--- config.mk ---
export PLATFORM = ihp-sg13g2
export DESIGN_NAME = fetch
export DESIGN_NICKNAME = d
export VERILOG_FILES = /design/src/rtl/fetch_pkg.sv /design/src/rtl/fetch_queue.sv /design/src/rtl/fetch.sv
export SDC_FILE = /design/constraint.sdc
export NUM_CORES = 1
export LEC_CHECK = 0
export ABC_CLOCK_PERIOD_IN_PS = 2900
export BUFFER_PORTS_ARGS = -buffer_cell sg13g2_buf_2
export CORE_UTILIZATION = 58
export DETAILED_ROUTE_END_ITERATION = 12
export PLACE_DENSITY_LB_ADDON = 0.1
export SLEW_MARGIN = 20
export SYNTH_ARGS = -nofsm -noshare
export SYNTH_HDL_FRONTEND = slang
export SYNTH_HIERARCHICAL = 1
export SYNTH_SLANG_ARGS = --single-unit
--- constraint.sdc ---
create_clock -name clk -period 2.9 [get_ports clk]
set_input_delay 0.58 -clock clk [delete_from_list [all_inputs] [get_ports clk]]
set_output_delay 0.58 -clock clk [all_outputs]
set_load 0.1 [all_outputs]
--- src/rtl/fetch_pkg.sv ---
// -----------------------------------------------------------------------------
// fetch_pkg
// Shared definitions for the instruction fetch front end.
//   FETCH_I_WIDTH  - default instruction width
//   FETCH_IA_WIDTH - default instruction address width
//   fetch_entry_s  - one queued instruction: its fetch address plus the word
// -----------------------------------------------------------------------------
package fetch_pkg;

    localparam int unsigned FETCH_I_WIDTH  = 12;
    localparam int unsigned FETCH_IA_WIDTH = 8;
    localparam int unsigned FETCH_DEPTH    = 4;

    typedef struct packed {
        logic [FETCH_IA_WIDTH-1:0] addr;
        logic [FETCH_I_WIDTH-1:0]  instr;
    } fetch_entry_s;

    // Packs an address/instruction pair in the same {addr, instr} order used
    // by the queue storage.
    function automatic fetch_entry_s fetch_entry_make(
        input logic [FETCH_IA_WIDTH-1:0] addr,
        input logic [FETCH_I_WIDTH-1:0]  instr
    );
        fetch_entry_s e;
        e.addr  = addr;
        e.instr = instr;
        return e;
    endfunction

endpackage

--- src/rtl/fetch_queue.sv ---
// -----------------------------------------------------------------------------
// fetch_queue
// Circular buffer of fetched instructions with push, pop and flush.
// Ports:
//   i_clk    - clock
//   i_rst    - asynchronous active-high reset; clears pointers, count, storage
//   i_push   - write i_data at the tail
//   i_data   - entry to write
//   i_pop    - advance the head; ignored while empty
//   i_flush  - empty the queue; overrides push and pop
//   o_head   - entry at the head
//   o_count  - current occupancy
// -----------------------------------------------------------------------------
module fetch_queue
    import fetch_pkg::*;
#(
    parameter int unsigned WIDTH = FETCH_IA_WIDTH + FETCH_I_WIDTH,
    parameter int unsigned DEPTH = FETCH_DEPTH
) (
    input  logic                     i_clk,
    input  logic                     i_rst,
    input  logic                     i_push,
    input  logic [WIDTH-1:0]         i_data,
    input  logic                     i_pop,
    input  logic                     i_flush,
    output logic [WIDTH-1:0]         o_head,
    output logic [$clog2(DEPTH):0]   o_count
);

    localparam int unsigned PW = $clog2(DEPTH);
    localparam int unsigned CW = PW + 1;

    logic [WIDTH-1:0] r_mem [DEPTH];
    logic [PW-1:0]    r_head;
    logic [PW-1:0]    r_tail;
    logic [CW-1:0]    r_count;
    logic             w_do_pop;

    assign w_do_pop = i_pop && (r_count != '0);

    // DEPTH is a power of two, so pointer wrap is the natural PW-bit overflow.
    always_ff @(posedge i_clk or posedge i_rst) begin
        if (i_rst) begin
            r_head  <= '0;
            r_tail  <= '0;
            r_count <= '0;
            for (int i = 0; i < int'(DEPTH); i++) begin
                r_mem[i] <= '0;
            end
        end else if (i_flush) begin
            // Storage is left as-is; only the bookkeeping is reset.
            r_head  <= '0;
            r_tail  <= '0;
            r_count <= '0;
        end else begin
            if (i_push) begin
                r_mem[r_tail] <= i_data;
                r_tail        <= r_tail + 1'b1;
            end
            if (w_do_pop) begin
                r_head <= r_head + 1'b1;
            end
            case ({i_push, w_do_pop})
                2'b10:   r_count <= r_count + 1'b1;
                2'b01:   r_count <= r_count - 1'b1;
                default: r_count <= r_count;
            endcase
        end
    end

    assign o_head  = r_mem[r_head];
    assign o_count = r_count;

endmodule

--- src/rtl/fetch.sv ---
// -----------------------------------------------------------------------------
// fetch
// Instruction fetch front end: owns the PC, issues one read per cycle to a
// 1-cycle-latency instruction memory and queues the returned words.
// Ports:
//   clk                 - clock
//   reset_i             - asynchronous active-high reset
//   deque_i             - backend pops the head entry (ignored while empty)
//   restart_i           - redirect: flush queue, drop in-flight read, load PC
//   restart_addr_i      - redirect target
//   imem_req_o          - read request this cycle
//   imem_addr_o         - read address (the PC)
//   imem_data_i         - read data, valid the cycle after the request
//   instruction_data_o  - head-entry instruction
//   instruction_addr_o  - head-entry address
//   instruction_ready_o - queue non-empty
//   count_o             - queue occupancy
// -----------------------------------------------------------------------------
module fetch
    import fetch_pkg::*;
#(
    parameter int unsigned I_WIDTH  = FETCH_I_WIDTH,
    parameter int unsigned IA_WIDTH = FETCH_IA_WIDTH,
    parameter int unsigned DEPTH    = FETCH_DEPTH
) (
    input  logic                    clk,
    input  logic                    reset_i,
    input  logic                    deque_i,
    input  logic                    restart_i,
    input  logic [IA_WIDTH-1:0]     restart_addr_i,
    output logic                    imem_req_o,
    output logic [IA_WIDTH-1:0]     imem_addr_o,
    input  logic [I_WIDTH-1:0]      imem_data_i,
    output logic [I_WIDTH-1:0]      instruction_data_o,
    output logic [IA_WIDTH-1:0]     instruction_addr_o,
    output logic                    instruction_ready_o,
    output logic [$clog2(DEPTH):0]  count_o
);

    localparam int unsigned CW = $clog2(DEPTH) + 1;
    localparam int unsigned EW = IA_WIDTH + I_WIDTH;

    logic [IA_WIDTH-1:0] r_pc;
    logic                r_pending;
    logic [IA_WIDTH-1:0] r_pending_addr;

    logic                w_issue;
    logic                w_push;
    logic [CW-1:0]       w_count;
    logic [CW:0]         w_inflight;
    logic [EW-1:0]       w_push_data;
    logic [EW-1:0]       w_head;

    // Counting the in-flight read reserves its slot, so the queue never overflows.
    assign w_inflight = {1'b0, w_count} + {{CW{1'b0}}, r_pending};
    assign w_issue    = !reset_i && !restart_i && (w_inflight < (CW+1)'(DEPTH));

    // A read still in flight during a restart belongs to the old stream.
    assign w_push      = r_pending && !restart_i;
    assign w_push_data = {r_pending_addr, imem_data_i};

    always_ff @(posedge clk or posedge reset_i) begin
        if (reset_i) begin
            r_pc           <= '0;
            r_pending      <= 1'b0;
            r_pending_addr <= '0;
        end else if (restart_i) begin
            r_pc      <= restart_addr_i;
            r_pending <= 1'b0;
        end else if (w_issue) begin
            r_pending      <= 1'b1;
            r_pending_addr <= r_pc;
            r_pc           <= r_pc + 1'b1;
        end else begin
            r_pending <= 1'b0;
        end
    end

    fetch_queue #(
        .WIDTH (EW),
        .DEPTH (DEPTH)
    ) u_queue (
        .i_clk   (clk),
        .i_rst   (reset_i),
        .i_push  (w_push),
        .i_data  (w_push_data),
        .i_pop   (deque_i),
        .i_flush (restart_i),
        .o_head  (w_head),
        .o_count (w_count)
    );

    assign imem_req_o          = w_issue;
    assign imem_addr_o         = r_pc;
    assign instruction_addr_o  = w_head[EW-1:I_WIDTH];
    assign instruction_data_o  = w_head[I_WIDTH-1:0];
    assign instruction_ready_o = (w_count != '0);
    assign count_o             = w_count;

endmodule

# Word-level counts from Yosys, hierarchy flattened
# Index checks and enable logic that the tools add are counted.
# totals
word_cells	55
output_inout_bits	33
reg_bits	104
input_bits	24
# classes
addsub	6
n_mux	16
bitwise_logic	3
order_cmp	4
reduce_logical	14
eq_ne	2
# ops
cell	count
$bwmux W80	1
$mux W20	3
$bmux W20 S2	1
$demux W20 S2	1
$mux W8	2
$add A8 B1 Y8 const B	1
$mux W2	4
$ge A3 B3 Y1 const B	2
$not A2 Y3	2
$pmux W3 S2	1
$reduce_bool A2 Y1	3
$reduce_bool A3 Y1	2
$logic_and A1 B1 Y1	5
$add A2 B1 Y2 const B	2
$add A3 B1 Y4	1
$lt A4 B3 Y1 const B	1
$reduce_and A2 Y1	2
$add A3 B1 Y3 const B	1
$lt A3 B1 Y1 const B	1
$mux W3	1
$sub A3 B1 Y3 const B	1
$eq A2 B1 Y1 const B	1
$eq A2 B2 Y1 const B	1
$logic_not A1 Y1	2
2 further kinds	3

# Depth between registers and ports, before layout
# Gate-level depths: netlist of the first run.
# logic_depth
word_depth	6
mapped_depth	7
depth_no_buf	4

# Hierarchy
# Netlist of the first run, hierarchy kept.
# by_module_without_submodules
module	cells_per_inst	instances	seq_area_each_um2	area_each_um2
fetch_queue	244	1	4262.0	7058.0
fetch	73	1	832.8	1469.7

# Least setup slack after synthesis of the first run
# OpenSTA, ideal clock, no wires.
# synth_path
path_kind	register to output
start	reg u_queue.r_count[0], in the netlist u_queue/o_count[0]
end	out imem_req_o
path_slack_ns	0.979
arrival_ns	1.341
stages_incl_launch_ff	5
t_required_ns	2.320
cell_sequence	dfrbpq_1 nand3_1 nand3_1 buf_8 inv_1
# synth_between
elab_chain_cells	3
# synth_rtl
element	line_no	source
start, declared	fetch_queue.sv:36	logic [CW-1:0] r_count;
start signal, assigned	fetch_queue.sv:64	2'b10: r_count <= r_count + 1'b1;
start signal, assigned	fetch_queue.sv:65	2'b01: r_count <= r_count - 1'b1;
start signal, assigned	fetch_queue.sv:66	default: r_count <= r_count;
$add A3 B1 Y4	fetch.sv:55	assign w_inflight = {1'b0, w_count} + {{CW{1'b0}}, r_pending};
$lt A4 B3 Y1	fetch.sv:56	assign w_issue = !reset_i && !restart_i && (w_inflight < (CW+1)'(DEPTH));
$logic_and A1 B1 Y1	fetch.sv:56	
end, declared	fetch.sv:31	output logic imem_req_o,
# No other way between the ends.

# Worst setup path after layout of the first run
# layout_path
start	reg u_queue.r_head[1]
end	out instruction_data_o[0]
# layout_between
elab_chain_cells	4
# layout_rtl
element	line_no	source
start, declared	fetch_queue.sv:34	logic [PW-1:0] r_head;
start signal, assigned	fetch_queue.sv:61	r_head <= r_head + 1'b1;
$not A2 Y3 (implied by the code)	fetch_queue.sv:71	assign o_head = r_mem[r_head];
$bmux W20 S2	fetch_queue.sv:71	
$mux W20 (implied by the code) (2 in a row)	fetch_queue.sv:71	
end, declared	fetch.sv:34	output logic [I_WIDTH-1:0] instruction_data_o,
# No other way between the ends. The select of a mux whose other input is x is not followed.

==> results_dict.tcl, run 1 <==
set metrics [dict create \
    arrival_ns 1.60 \
    cts_buffers 17 \
    whs_ns 0.318 \
    nWellTaps 0 \
    leakage_nw 351 \
    cts_max_path_buffers 2 \
    tns_ns 0 \
    synth_top_cell_area_share 0.597 \
    grt_overflow 0 \
    drc 0 \
    critPathKind "reg -> out" \
    slew_viol_final 0 \
    first_pass_iters 4 \
    clock_latency_ns 0.34 \
    grt_pass1_vias 3163 \
    max_slew_margin 0.799 \
    ant_nets 0 \
    coreArea_mm2 0.0142 \
    tightestPinTransition_ns 0.504 \
    violations "fanout limit" \
    hold_class "reg -> reg" \
    cts_resized 0 \
    postCtsHoldBufs 0 \
    grt_pass1_wl_um 21400 \
    wl_um 13400 \
    clock_tree.root_cell "buf_4" \
    dieHeight_um 156 \
    vias 2836 \
    finalClockSkew_ns 0.00471 \
    cp-end-kind "output pin" \
    cp_data_required_time_ns 2.32 \
    dr.first_iter.drc_count 97 \
    synth.area.mux_share 0.283 \
    htreeDepth 4 \
    routed_via_density 6.74 \
    synth_compound_area_frac 0.0151 \
    ir_drop_uv 4700 \
    synth_comb_area_leader "multiplexers" \
    post-cts-setup-buffers 0 \
    syn_nets 341 \
    synth-simple-area-share 0.0589 \
    finalCritPeriodShare 0.751 \
    drv_cap 0 \
    synth_cell_types 29 \
    fanout_violations 1 \
    finalSetupViolCount 0 \
    dp_hpwl_um 10100 \
    yosysWarnings 4 \
    fp.dieW_um 156 \
    rows 31 \
    finalHoldViolCount 0 \
    fmaxAchievable_ghz 0.459 \
    power.density_mw_per_mm2 388 \
    ys_ff_latch 104 \
    synth_ff_type "dfrbpq_1" \
    gp_congestion 0.510 \
    fin_crit_ns 2.18 \
    worstSetupStartpointType "register" \
    ios 57 \
    syn_area_mm2 0.00853 \
    avgRoutedWirePerCell_um 31.8 \
    port_buffers 56 \
    fin_nets 439 \
    worst-path-max-fanout 8 \
    synth_top_area_cell "dfrbpq_1" \
    cts_tree "done" \
    syn_inst 317 \
    track_usage 0.0774 \
    area_delta_synth_final_pct 12.2 \
    clkTransAtPathRegs_ns 0.04 \
    antenna_found_initial 0 \
    grt_setup_unrepaired "no" \
    grt_max_degree 17 \
    cts_sinks 104 \
    synth-xor-area-share 0.0170 \
    outcome "finished, violations left" \
    netlist_top_cells_area "dfrbpq_1, mux2_1, mux4_1" \
    synth_area_per_cell_um2 26.9 \
    initial_core_util 0.602 \
    drive_gt1_frac 0.183 \
    antennaDiodeCount 0 \
    die_area_mm2 0.0244 \
    seq_area_frac_synth 0.597 \
]
[stage by stage]
step / std cells / worst slack, ns / area, µm² / util / total power, mW
floorplan: 317 / 0.607 / 8530 / - / 2.82
global placement: 396 / 0.973 / 9130 / 0.644 / 2.96
detailed placement: 396 / 0.949 / 9130 / 0.644 / 2.97
CTS: 421 / 0.681 / 9570 / 0.675 / 3.73
global route: 421 / 0.605 / 9570 / 0.675 / 3.82
finish: 421 / 0.723 / 9570 / 0.675 / 3.71
[cell type report]
cell class                      count  area [µm²]
Clock buffer                       17         392
Timing Repair Buffer               96         798
Clock inverter                      8        43.5
Fill cell                         618        4610
Inverter                            9        49.0
Sequential cell                   104        5090
Multi-Input combinational cell    187        3190
[layout by cell type, fill, tap and decap left out]
cell and count:
dfrbpq_1 104, mux2_1 91, buf_2 56, buf_1 40, mux4_1 20, inv_1 17, buf_8 16, nand2_1 13
o21ai_1 9, nand3_1 8, xor2_1 8, nor2b_1 7, and3_1 5, nor2_1 5, nand4_1 3, nor3_1 2
a21oi_1 2, and2_1 2, a221oi_1 2, xnor2_1 2, nor2_2 1, and4_2 1, or3_2 1, buf_4 1
or3_1 1, nor4_1 1, nor3_2 1, nand2b_1 1, nand3b_1 1
[layer usage]
layer | vias to the layer above | GRT usage | wire, µm
Metal4 | 0 | 0 | 86
Metal3 | 22 | 0.124 | 6000
Metal2 | 1351 | 0.193 | 7290
Metal1 | 1463 | - | -
Metal5 | - | 0 | 0
[cell usage after synthesis (5+ instances only)]
master / instances
mux2_1: 91
nor2b_1: 7
buf_2: 9
nor2_1: 5
dfrbpq_1: 104
nand3_1: 8
and3_1: 5
o21ai_1: 9
nand2_1: 13
mux4_1: 20
xor2_1: 8
inv_1: 9
[final timing paths]
| check | start | end | slack, ns | cells after the start |
|---|---|---|---|---|
| setup / recovery | u_queue/r_head[1] | instruction_data_o[0] | 0.72 | 4 |
| hold / removal | u_queue/r_mem[25] | u_queue/r_mem[25] | 0.32 | 1 |
| setup reg to reg | r_pending | u_queue/r_mem[26] | 1.45 | 5 |
| hold reg to reg | u_queue/r_mem[25] | u_queue/r_mem[25] | 0.32 | 1 |
| max in group asynchronous | reset_i | u_queue/r_mem[55] | 1.56 | 5 |
| min in group asynchronous | reset_i | r_pending | 0.52 | 2 |
[critical path, cell delays in order, from the launching register on]
cell      delay [ns]
dfrbpq_1        0.26
buf_1           0.27
buf_1           0.32
mux4_1          0.21
buf_2           0.20
[registers in the layout (all words and copies together), names as in the netlist]
signal           flops
imem_addr_o          8
r_pending            1
r_pending_addr       8
u_queue/o_count      3
u_queue/r_head       2
u_queue/r_mem       80
u_queue/r_tail       2
[power by group]
| part | switching [mW] | internal [mW] | total [mW] |
|---|---|---|---|
| Combinational | 0.477 | 0.232 | 0.709 |
| Clock | 0.346 | 0.425 | 0.771 |
| Sequential | 0.0764 | 2.15 | 2.23 |
[cells by family after synthesis]
kind of cell    Yosys count
flops                   104
compound gates           13
mux                     111
buf+inv                  26
simple gates             53
xor+xnor                 10
(Power assumes the default switching activity.)
==> inputs of run 2 (changes only) <==
--- a/config.mk
+++ b/config.mk
@@ -5,7 +5,8 @@
 export SDC_FILE = /design/constraint.sdc
 export NUM_CORES = 1
 export LEC_CHECK = 0
-export ABC_CLOCK_PERIOD_IN_PS = 2900
+export ABC_AREA = 1
+export ABC_CLOCK_PERIOD_IN_PS = 2200
 export BUFFER_PORTS_ARGS = -buffer_cell sg13g2_buf_2
 export CORE_UTILIZATION = 58
 export DETAILED_ROUTE_END_ITERATION = 12
==> constraint.sdc (replaced) <==
create_clock -name clk -period 2.2 [get_ports clk]
set_input_delay 0.44 -clock clk [delete_from_list [all_inputs] [get_ports clk]]
set_output_delay 0.44 -clock clk [all_outputs]
set_load 0.1 [all_outputs]
==> results_dict.tcl, run 2 <==
set metrics [dict create \
    finalHoldViolCount 0 \
    synth_common_cells "nand2_1, dfrbpq_1, o21ai_1" \
    cp-end-kind "output pin" \
    clkTransAtPathRegs_ns 0.04 \
    grt_pass1_vias 4122 \
    nWellTaps 0 \
    synth_cell_types 24 \
    wl_um 15000 \
    postCtsHoldBufs 0 \
    cp_common_cell "buf_1" \
    clock_latency_ns 0.34 \
    largest_register_ffs 80 \
    post-synth-top-count-cell "nand2_1" \
    port_buffers 56 \
    drive_gt1_frac 0.134 \
    yosysWarnings 4 \
    synth_top_cell_area_share 0.582 \
    fp.dieW_um 158 \
    wl_metal2_um 7710 \
    p_total_mw 4.87 \
    worstSetupStartpoint "u_queue/r_head[0]" \
    clkPwrFrac 0.206 \
    rr_worst_depth 7 \
    fmaxAchievable_ghz 0.506 \
    path_buf_inv 4 \
    seqPwrFrac 0.596 \
    power.density_mw_per_mm2 498 \
    clock_tree.root_cell "buf_4" \
    syn_inst 535 \
    critPathKind "reg -> out" \
    grt_setup_unrepaired "no" \
    max_slew_margin 0.876 \
    cts_tree "done" \
    dp_hpwl_um 11300 \
    final_cell_mix "nand2_1, dfrbpq_1, o21ai_1" \
    dieHeight_um 158 \
    slew_viol_final 0 \
    rows 32 \
    cts_sinks 104 \
    ir_drop_uv 4900 \
    regMostFlops "u_queue/r_mem" \
    ys_ff_latch 104 \
    placed_area_mm2 0.00935 \
    design_area_mm2 0.00979 \
    grt_max_degree 17 \
    syn_area_mm2 0.00876 \
    coreArea_mm2 0.0148 \
    drc 0 \
    syn_nets 559 \
    final_common_cell "nand2_1" \
    slowest_delay_ns 0.25 \
    gp_congestion 0.501 \
    cp_data_required_time_ns 1.76 \
    min_delay_path_depth 3 \
    placed_cells 617 \
    ios 57 \
    grt_pass1_wl_um 24700 \
    switching_share 0.261 \
    fanout_violations 1 \
    routed_via_density 6.17 \
    seq_area_frac_synth 0.582 \
    vias 3958 \
    power_frac_comb 0.198 \
    synth_ff_type "dfrbpq_1" \
    avgRoutedWirePerCell_um 23.3 \
    crit_chain "buf_1, buf_1, buf_1, a21oi_1, a22oi_1, buf_2" \
    fin_cells 642 \
    r2r-start "r_pending" \
    wl_metal4_um 177 \
    leakage_nw 362 \
    wl_metal3_um 7100 \
    p_sw_mw 1.27 \
    die_area_mm2 0.0249 \
    crit_slowest_cell "buf_2" \
    antenna_found_initial 0 \
    netlist_top_cells_area "dfrbpq_1, nand2_1, o21ai_1" \
    finalCritPeriodShare 0.899 \
    ant_nets 0 \
    tightestPinTransition_ns 0.310 \
    synth_top_area_cell "dfrbpq_1" \
    first_pass_iters 6 \
    path_delay_family "buffers and inverters" \
    internal-power_mw 3.60 \
    track_usage 0.0854 \
    initial_core_util 0.592 \
    arrival_ns 1.54 \
    fin_crit_ns 1.98 \
    fillers 742 \
    violations "fanout limit" \
    finalSetupViolCount 0 \
    worstHoldStart "restart_addr_i[0]" \
    fin_nets 660 \
    drv_cap 0 \
    synth_area_per_cell_um2 16.4 \
    cts_max_path_buffers 2 \
    outcome "finished, violations left" \
    worst-path-stages 6 \
    finalClockSkew_ns 0.00252 \
    dr.first_iter.drc_count 177 \
    grt_overflow 0 \
    post-cts-setup-buffers 0 \
    cts_resized 0 \
    worstSetupStartpointType "register" \
    area_delta_synth_final_pct 11.7 \
    tns_ns 0 \
    antennaDiodeCount 0 \
    cts_buffers 17 \
    htreeDepth 4 \
    worst-path-max-fanout 8 \
    hold_class "in -> reg" \
]
## run 2: cell count changes after synthesis, sizes merged, moves of 20 or more
cell and delta:
nand2 +137, mux2 -89, o21ai +85, a21oi +45, inv +30, a22oi +24, mux4 -20
## run 2: per-layer routing
| metal | GRT usage | share of wire |
|---|---|---|
| Metal5 | 0 | 0 |
| Metal4 | 0 | 0.012 |
| Metal3 | 0.145 | 0.47 |
| Metal2 | 0.203 | 0.51 |
## run 2: metrics by stage
stage | hold WS [ns] | util | worst slack, ns
4_1_cts | 0.260 | 0.661 | 0.216
5_1_grt | 0.247 | 0.661 | 0.0846
3_3_place_gp | 0.278 | 0.632 | 0.591
6_report | 0.279 | 0.661 | 0.223
2_1_floorplan | 0.268 | - | 0.0474
3_5_place_dp | 0.281 | 0.632 | 0.546
## run 2: cells by family after synthesis
logic type,after synthesis,share of synthesized area
AND/OR/NAND/NOR,185,0.162
flip-flops,104,0.582
AO/OA/AOI/OAI,166,0.177
XOR/XNOR,4,0.00663
buffers and inverters,74,0.0684
multiplexers,2,0.00414
## run 2: tightest hold or removal path, stage by stage
cell and delay (ns):
buf_2 0.06, nand2_1 0.04, o21ai_1 0.04
## run 2: worst paths after layout
| kind | to | slack [ns] |
|---|---|---|
| max | instruction_addr_o[7] | 0.22 |
| min reg2reg | r_pending_addr[1] | 0.29 |
| min in group asynchronous | u_queue/o_count[2] | 0.47 |
| max in group asynchronous | u_queue/r_tail[1] | 1.20 |
| min | imem_addr_o[0] | 0.28 |
| max reg2reg | u_queue/r_mem[32] | 0.83 |
## run 2: cell type report
cell class                 count  area (µm²)  share of cell area
clock buffer                  17         392              0.0400
sequential                   104        5090               0.521
clock inverter                 8        43.5             0.00445
multi-input combinational    357        3060               0.313
inverter                      39         220              0.0224
timing repair buffer         117         973              0.0994
## run 2: power by group through the flow
stage	Combinational (mW)	Clock, mW	Sequential, mW
final	0.962	1.01	2.90
after global routing	1.03	1.10	2.92
after CTS	0.970	1.02	2.90
after detailed placement	0.966	0	2.93
after global placement	0.954	0	2.93
after floorplan	0.680	0	3.00
==> inputs of run 3 (changes only) <==
--- a/config.mk
+++ b/config.mk
@@ -8,7 +8,7 @@
 export ABC_AREA = 1
 export ABC_CLOCK_PERIOD_IN_PS = 2200
 export BUFFER_PORTS_ARGS = -buffer_cell sg13g2_buf_2
-export CORE_UTILIZATION = 58
+export CORE_UTILIZATION = 54
 export DETAILED_ROUTE_END_ITERATION = 12
 export PLACE_DENSITY_LB_ADDON = 0.1
 export SLEW_MARGIN = 20
==> results_dict.tcl, run 3 (same netlist as run 2, synthesis figures left out) <==
set metrics [dict create \
    outcome "finished, violations left" \
    violations "fanout limit" \
    fillers 815 \
    power.density_mw_per_mm2 498 \
    hold_class "in -> reg" \
    path_delay_family "buffers and inverters" \
    initial_core_util 0.554 \
    fmaxAchievable_ghz 0.498 \
    post-cts-setup-buffers 0 \
    leakage_nw 418 \
    tns_ns 0 \
    finalCritPeriodShare 0.913 \
    cts_sinks 104 \
    gp_congestion 0.520 \
    cp-end-kind "output pin" \
    postCtsHoldBufs 0 \
    ant_nets 0 \
    fp.dieW_um 162 \
    tightestPinTransition_ns 0.421 \
    avgRoutedWirePerCell_um 23.7 \
    drv_cap 0 \
    arrival_ns 1.57 \
    worst-path-max-fanout 7 \
    cts_resized 0 \
    drc 0 \
    antennaDiodeCount 0 \
    crit_slowest_cell "buf_2" \
    cts_tree "done" \
    regMostFlops "u_queue/r_mem" \
    area_delta_synth_final_pct 14.1 \
    crit_chain "buf_1, buf_1, buf_1, a21oi_1, a22oi_1, buf_2" \
    nWellTaps 0 \
    port_buffers 56 \
    dieHeight_um 162 \
    grt_overflow 0 \
    dp_hpwl_um 11700 \
    postLayoutCoreUtil 0.632 \
    worstSetupStartpointType "register" \
    fin_crit_ns 2.01 \
    htreeDepth 4 \
    wl_um 15300 \
    die_area_mm2 0.0264 \
    cp_data_required_time_ns 1.76 \
    antenna_found_initial 0 \
    clock_tree.root_cell "buf_4" \
    drive_gt1_frac 0.132 \
    grt_setup_unrepaired "no" \
    grt_pass1_wl_um 25300 \
    slew_viol_final 0 \
    ios 57 \
    fin_nets 664 \
    cts_max_path_buffers 2 \
    grt_pass1_vias 4118 \
    p_total_mw 4.98 \
    finalSetupViolCount 0 \
    clkTransAtPathRegs_ns 0.04 \
    dr.first_iter.drc_count 169 \
    final_cell_mix "nand2_1, dfrbpq_1, o21ai_1" \
    finalClockSkew_ns 0.00329 \
    rows 33 \
    ir_drop_uv 6430 \
    max_slew_margin 0.832 \
    vias 3996 \
    largest_register_ffs 80 \
    clock_latency_ns 0.34 \
    cp_common_cell "buf_1" \
    final_common_cell "nand2_1" \
    coreArea_mm2 0.0158 \
    path_buf_inv 4 \
    track_usage 0.0819 \
    grt_max_degree 17 \
    critPathKind "reg -> out" \
    first_pass_iters 4 \
    finalHoldViolCount 0 \
    routed_via_density 6.19 \
    fanout_violations 1 \
    slowest_delay_ns 0.24 \
    cts_buffers 17 \
]
==> run 3: cell type report <==
cell class,count,area [µm²],area share
multi-input cells,357,3060,0.307
inverters,39,220,0.0220
clock buffers,17,392,0.0392
flip-flops and latches,104,5090,0.510
repair buffers,121,1180,0.118
clock inverters,8,43.5,0.00436
==> run 3: final timing paths <==
check	start	end	slack (ns)	cells after the start
max	u_queue/r_head[0]	instruction_data_o[11]	0.19	6
min	restart_addr_i[0]	imem_addr_o[0]	0.27	3
max reg2reg	r_pending	u_queue/r_mem[69]	0.76	6
min reg2reg	u_queue/r_mem[55]	u_queue/r_mem[55]	0.29	2
max in group asynchronous	reset_i	u_queue/r_mem[66]	1.16	4
min in group asynchronous	reset_i	u_queue/r_head[1]	0.46	2
==> run 3: where the power goes <==
group | internal (mW) | switching (mW)
Combinational | 0.302 | 0.761
Clock | 0.560 | 0.447
Sequential | 2.82 | 0.0839
==> run 3: routing by layer <==
layer | wire length [µm] | share of wire | track usage
Metal2 | 8000 | 0.52 | 0.205
Metal3 | 6980 | 0.46 | 0.130
Metal4 | 322 | 0.021 | 0
Metal5 | 0 | 0 | 0
==> run 3: worst reg2reg max path, stage delays in order, from the launching register on <==
cell and delay (ns):
dfrbpq_1 0.19, nor2b_1 0.12, inv_1 0.08, nor2_1 0.14, nand3_1 0.40, buf_1 0.25
o21ai_1 0.13
==> run 3: through the flow <==
step                      instances  worst slack (ns)  cell area [µm²]  hold slack (ns)
after CTS                       646             0.190            10000            0.257
after global routing            646            0.0692            10000            0.254
after global placement          621             0.501             9560            0.277
after detailed placement        621             0.431             9560            0.281
final                           646             0.192            10000            0.269
after floorplan                 535            0.0474             8760            0.268
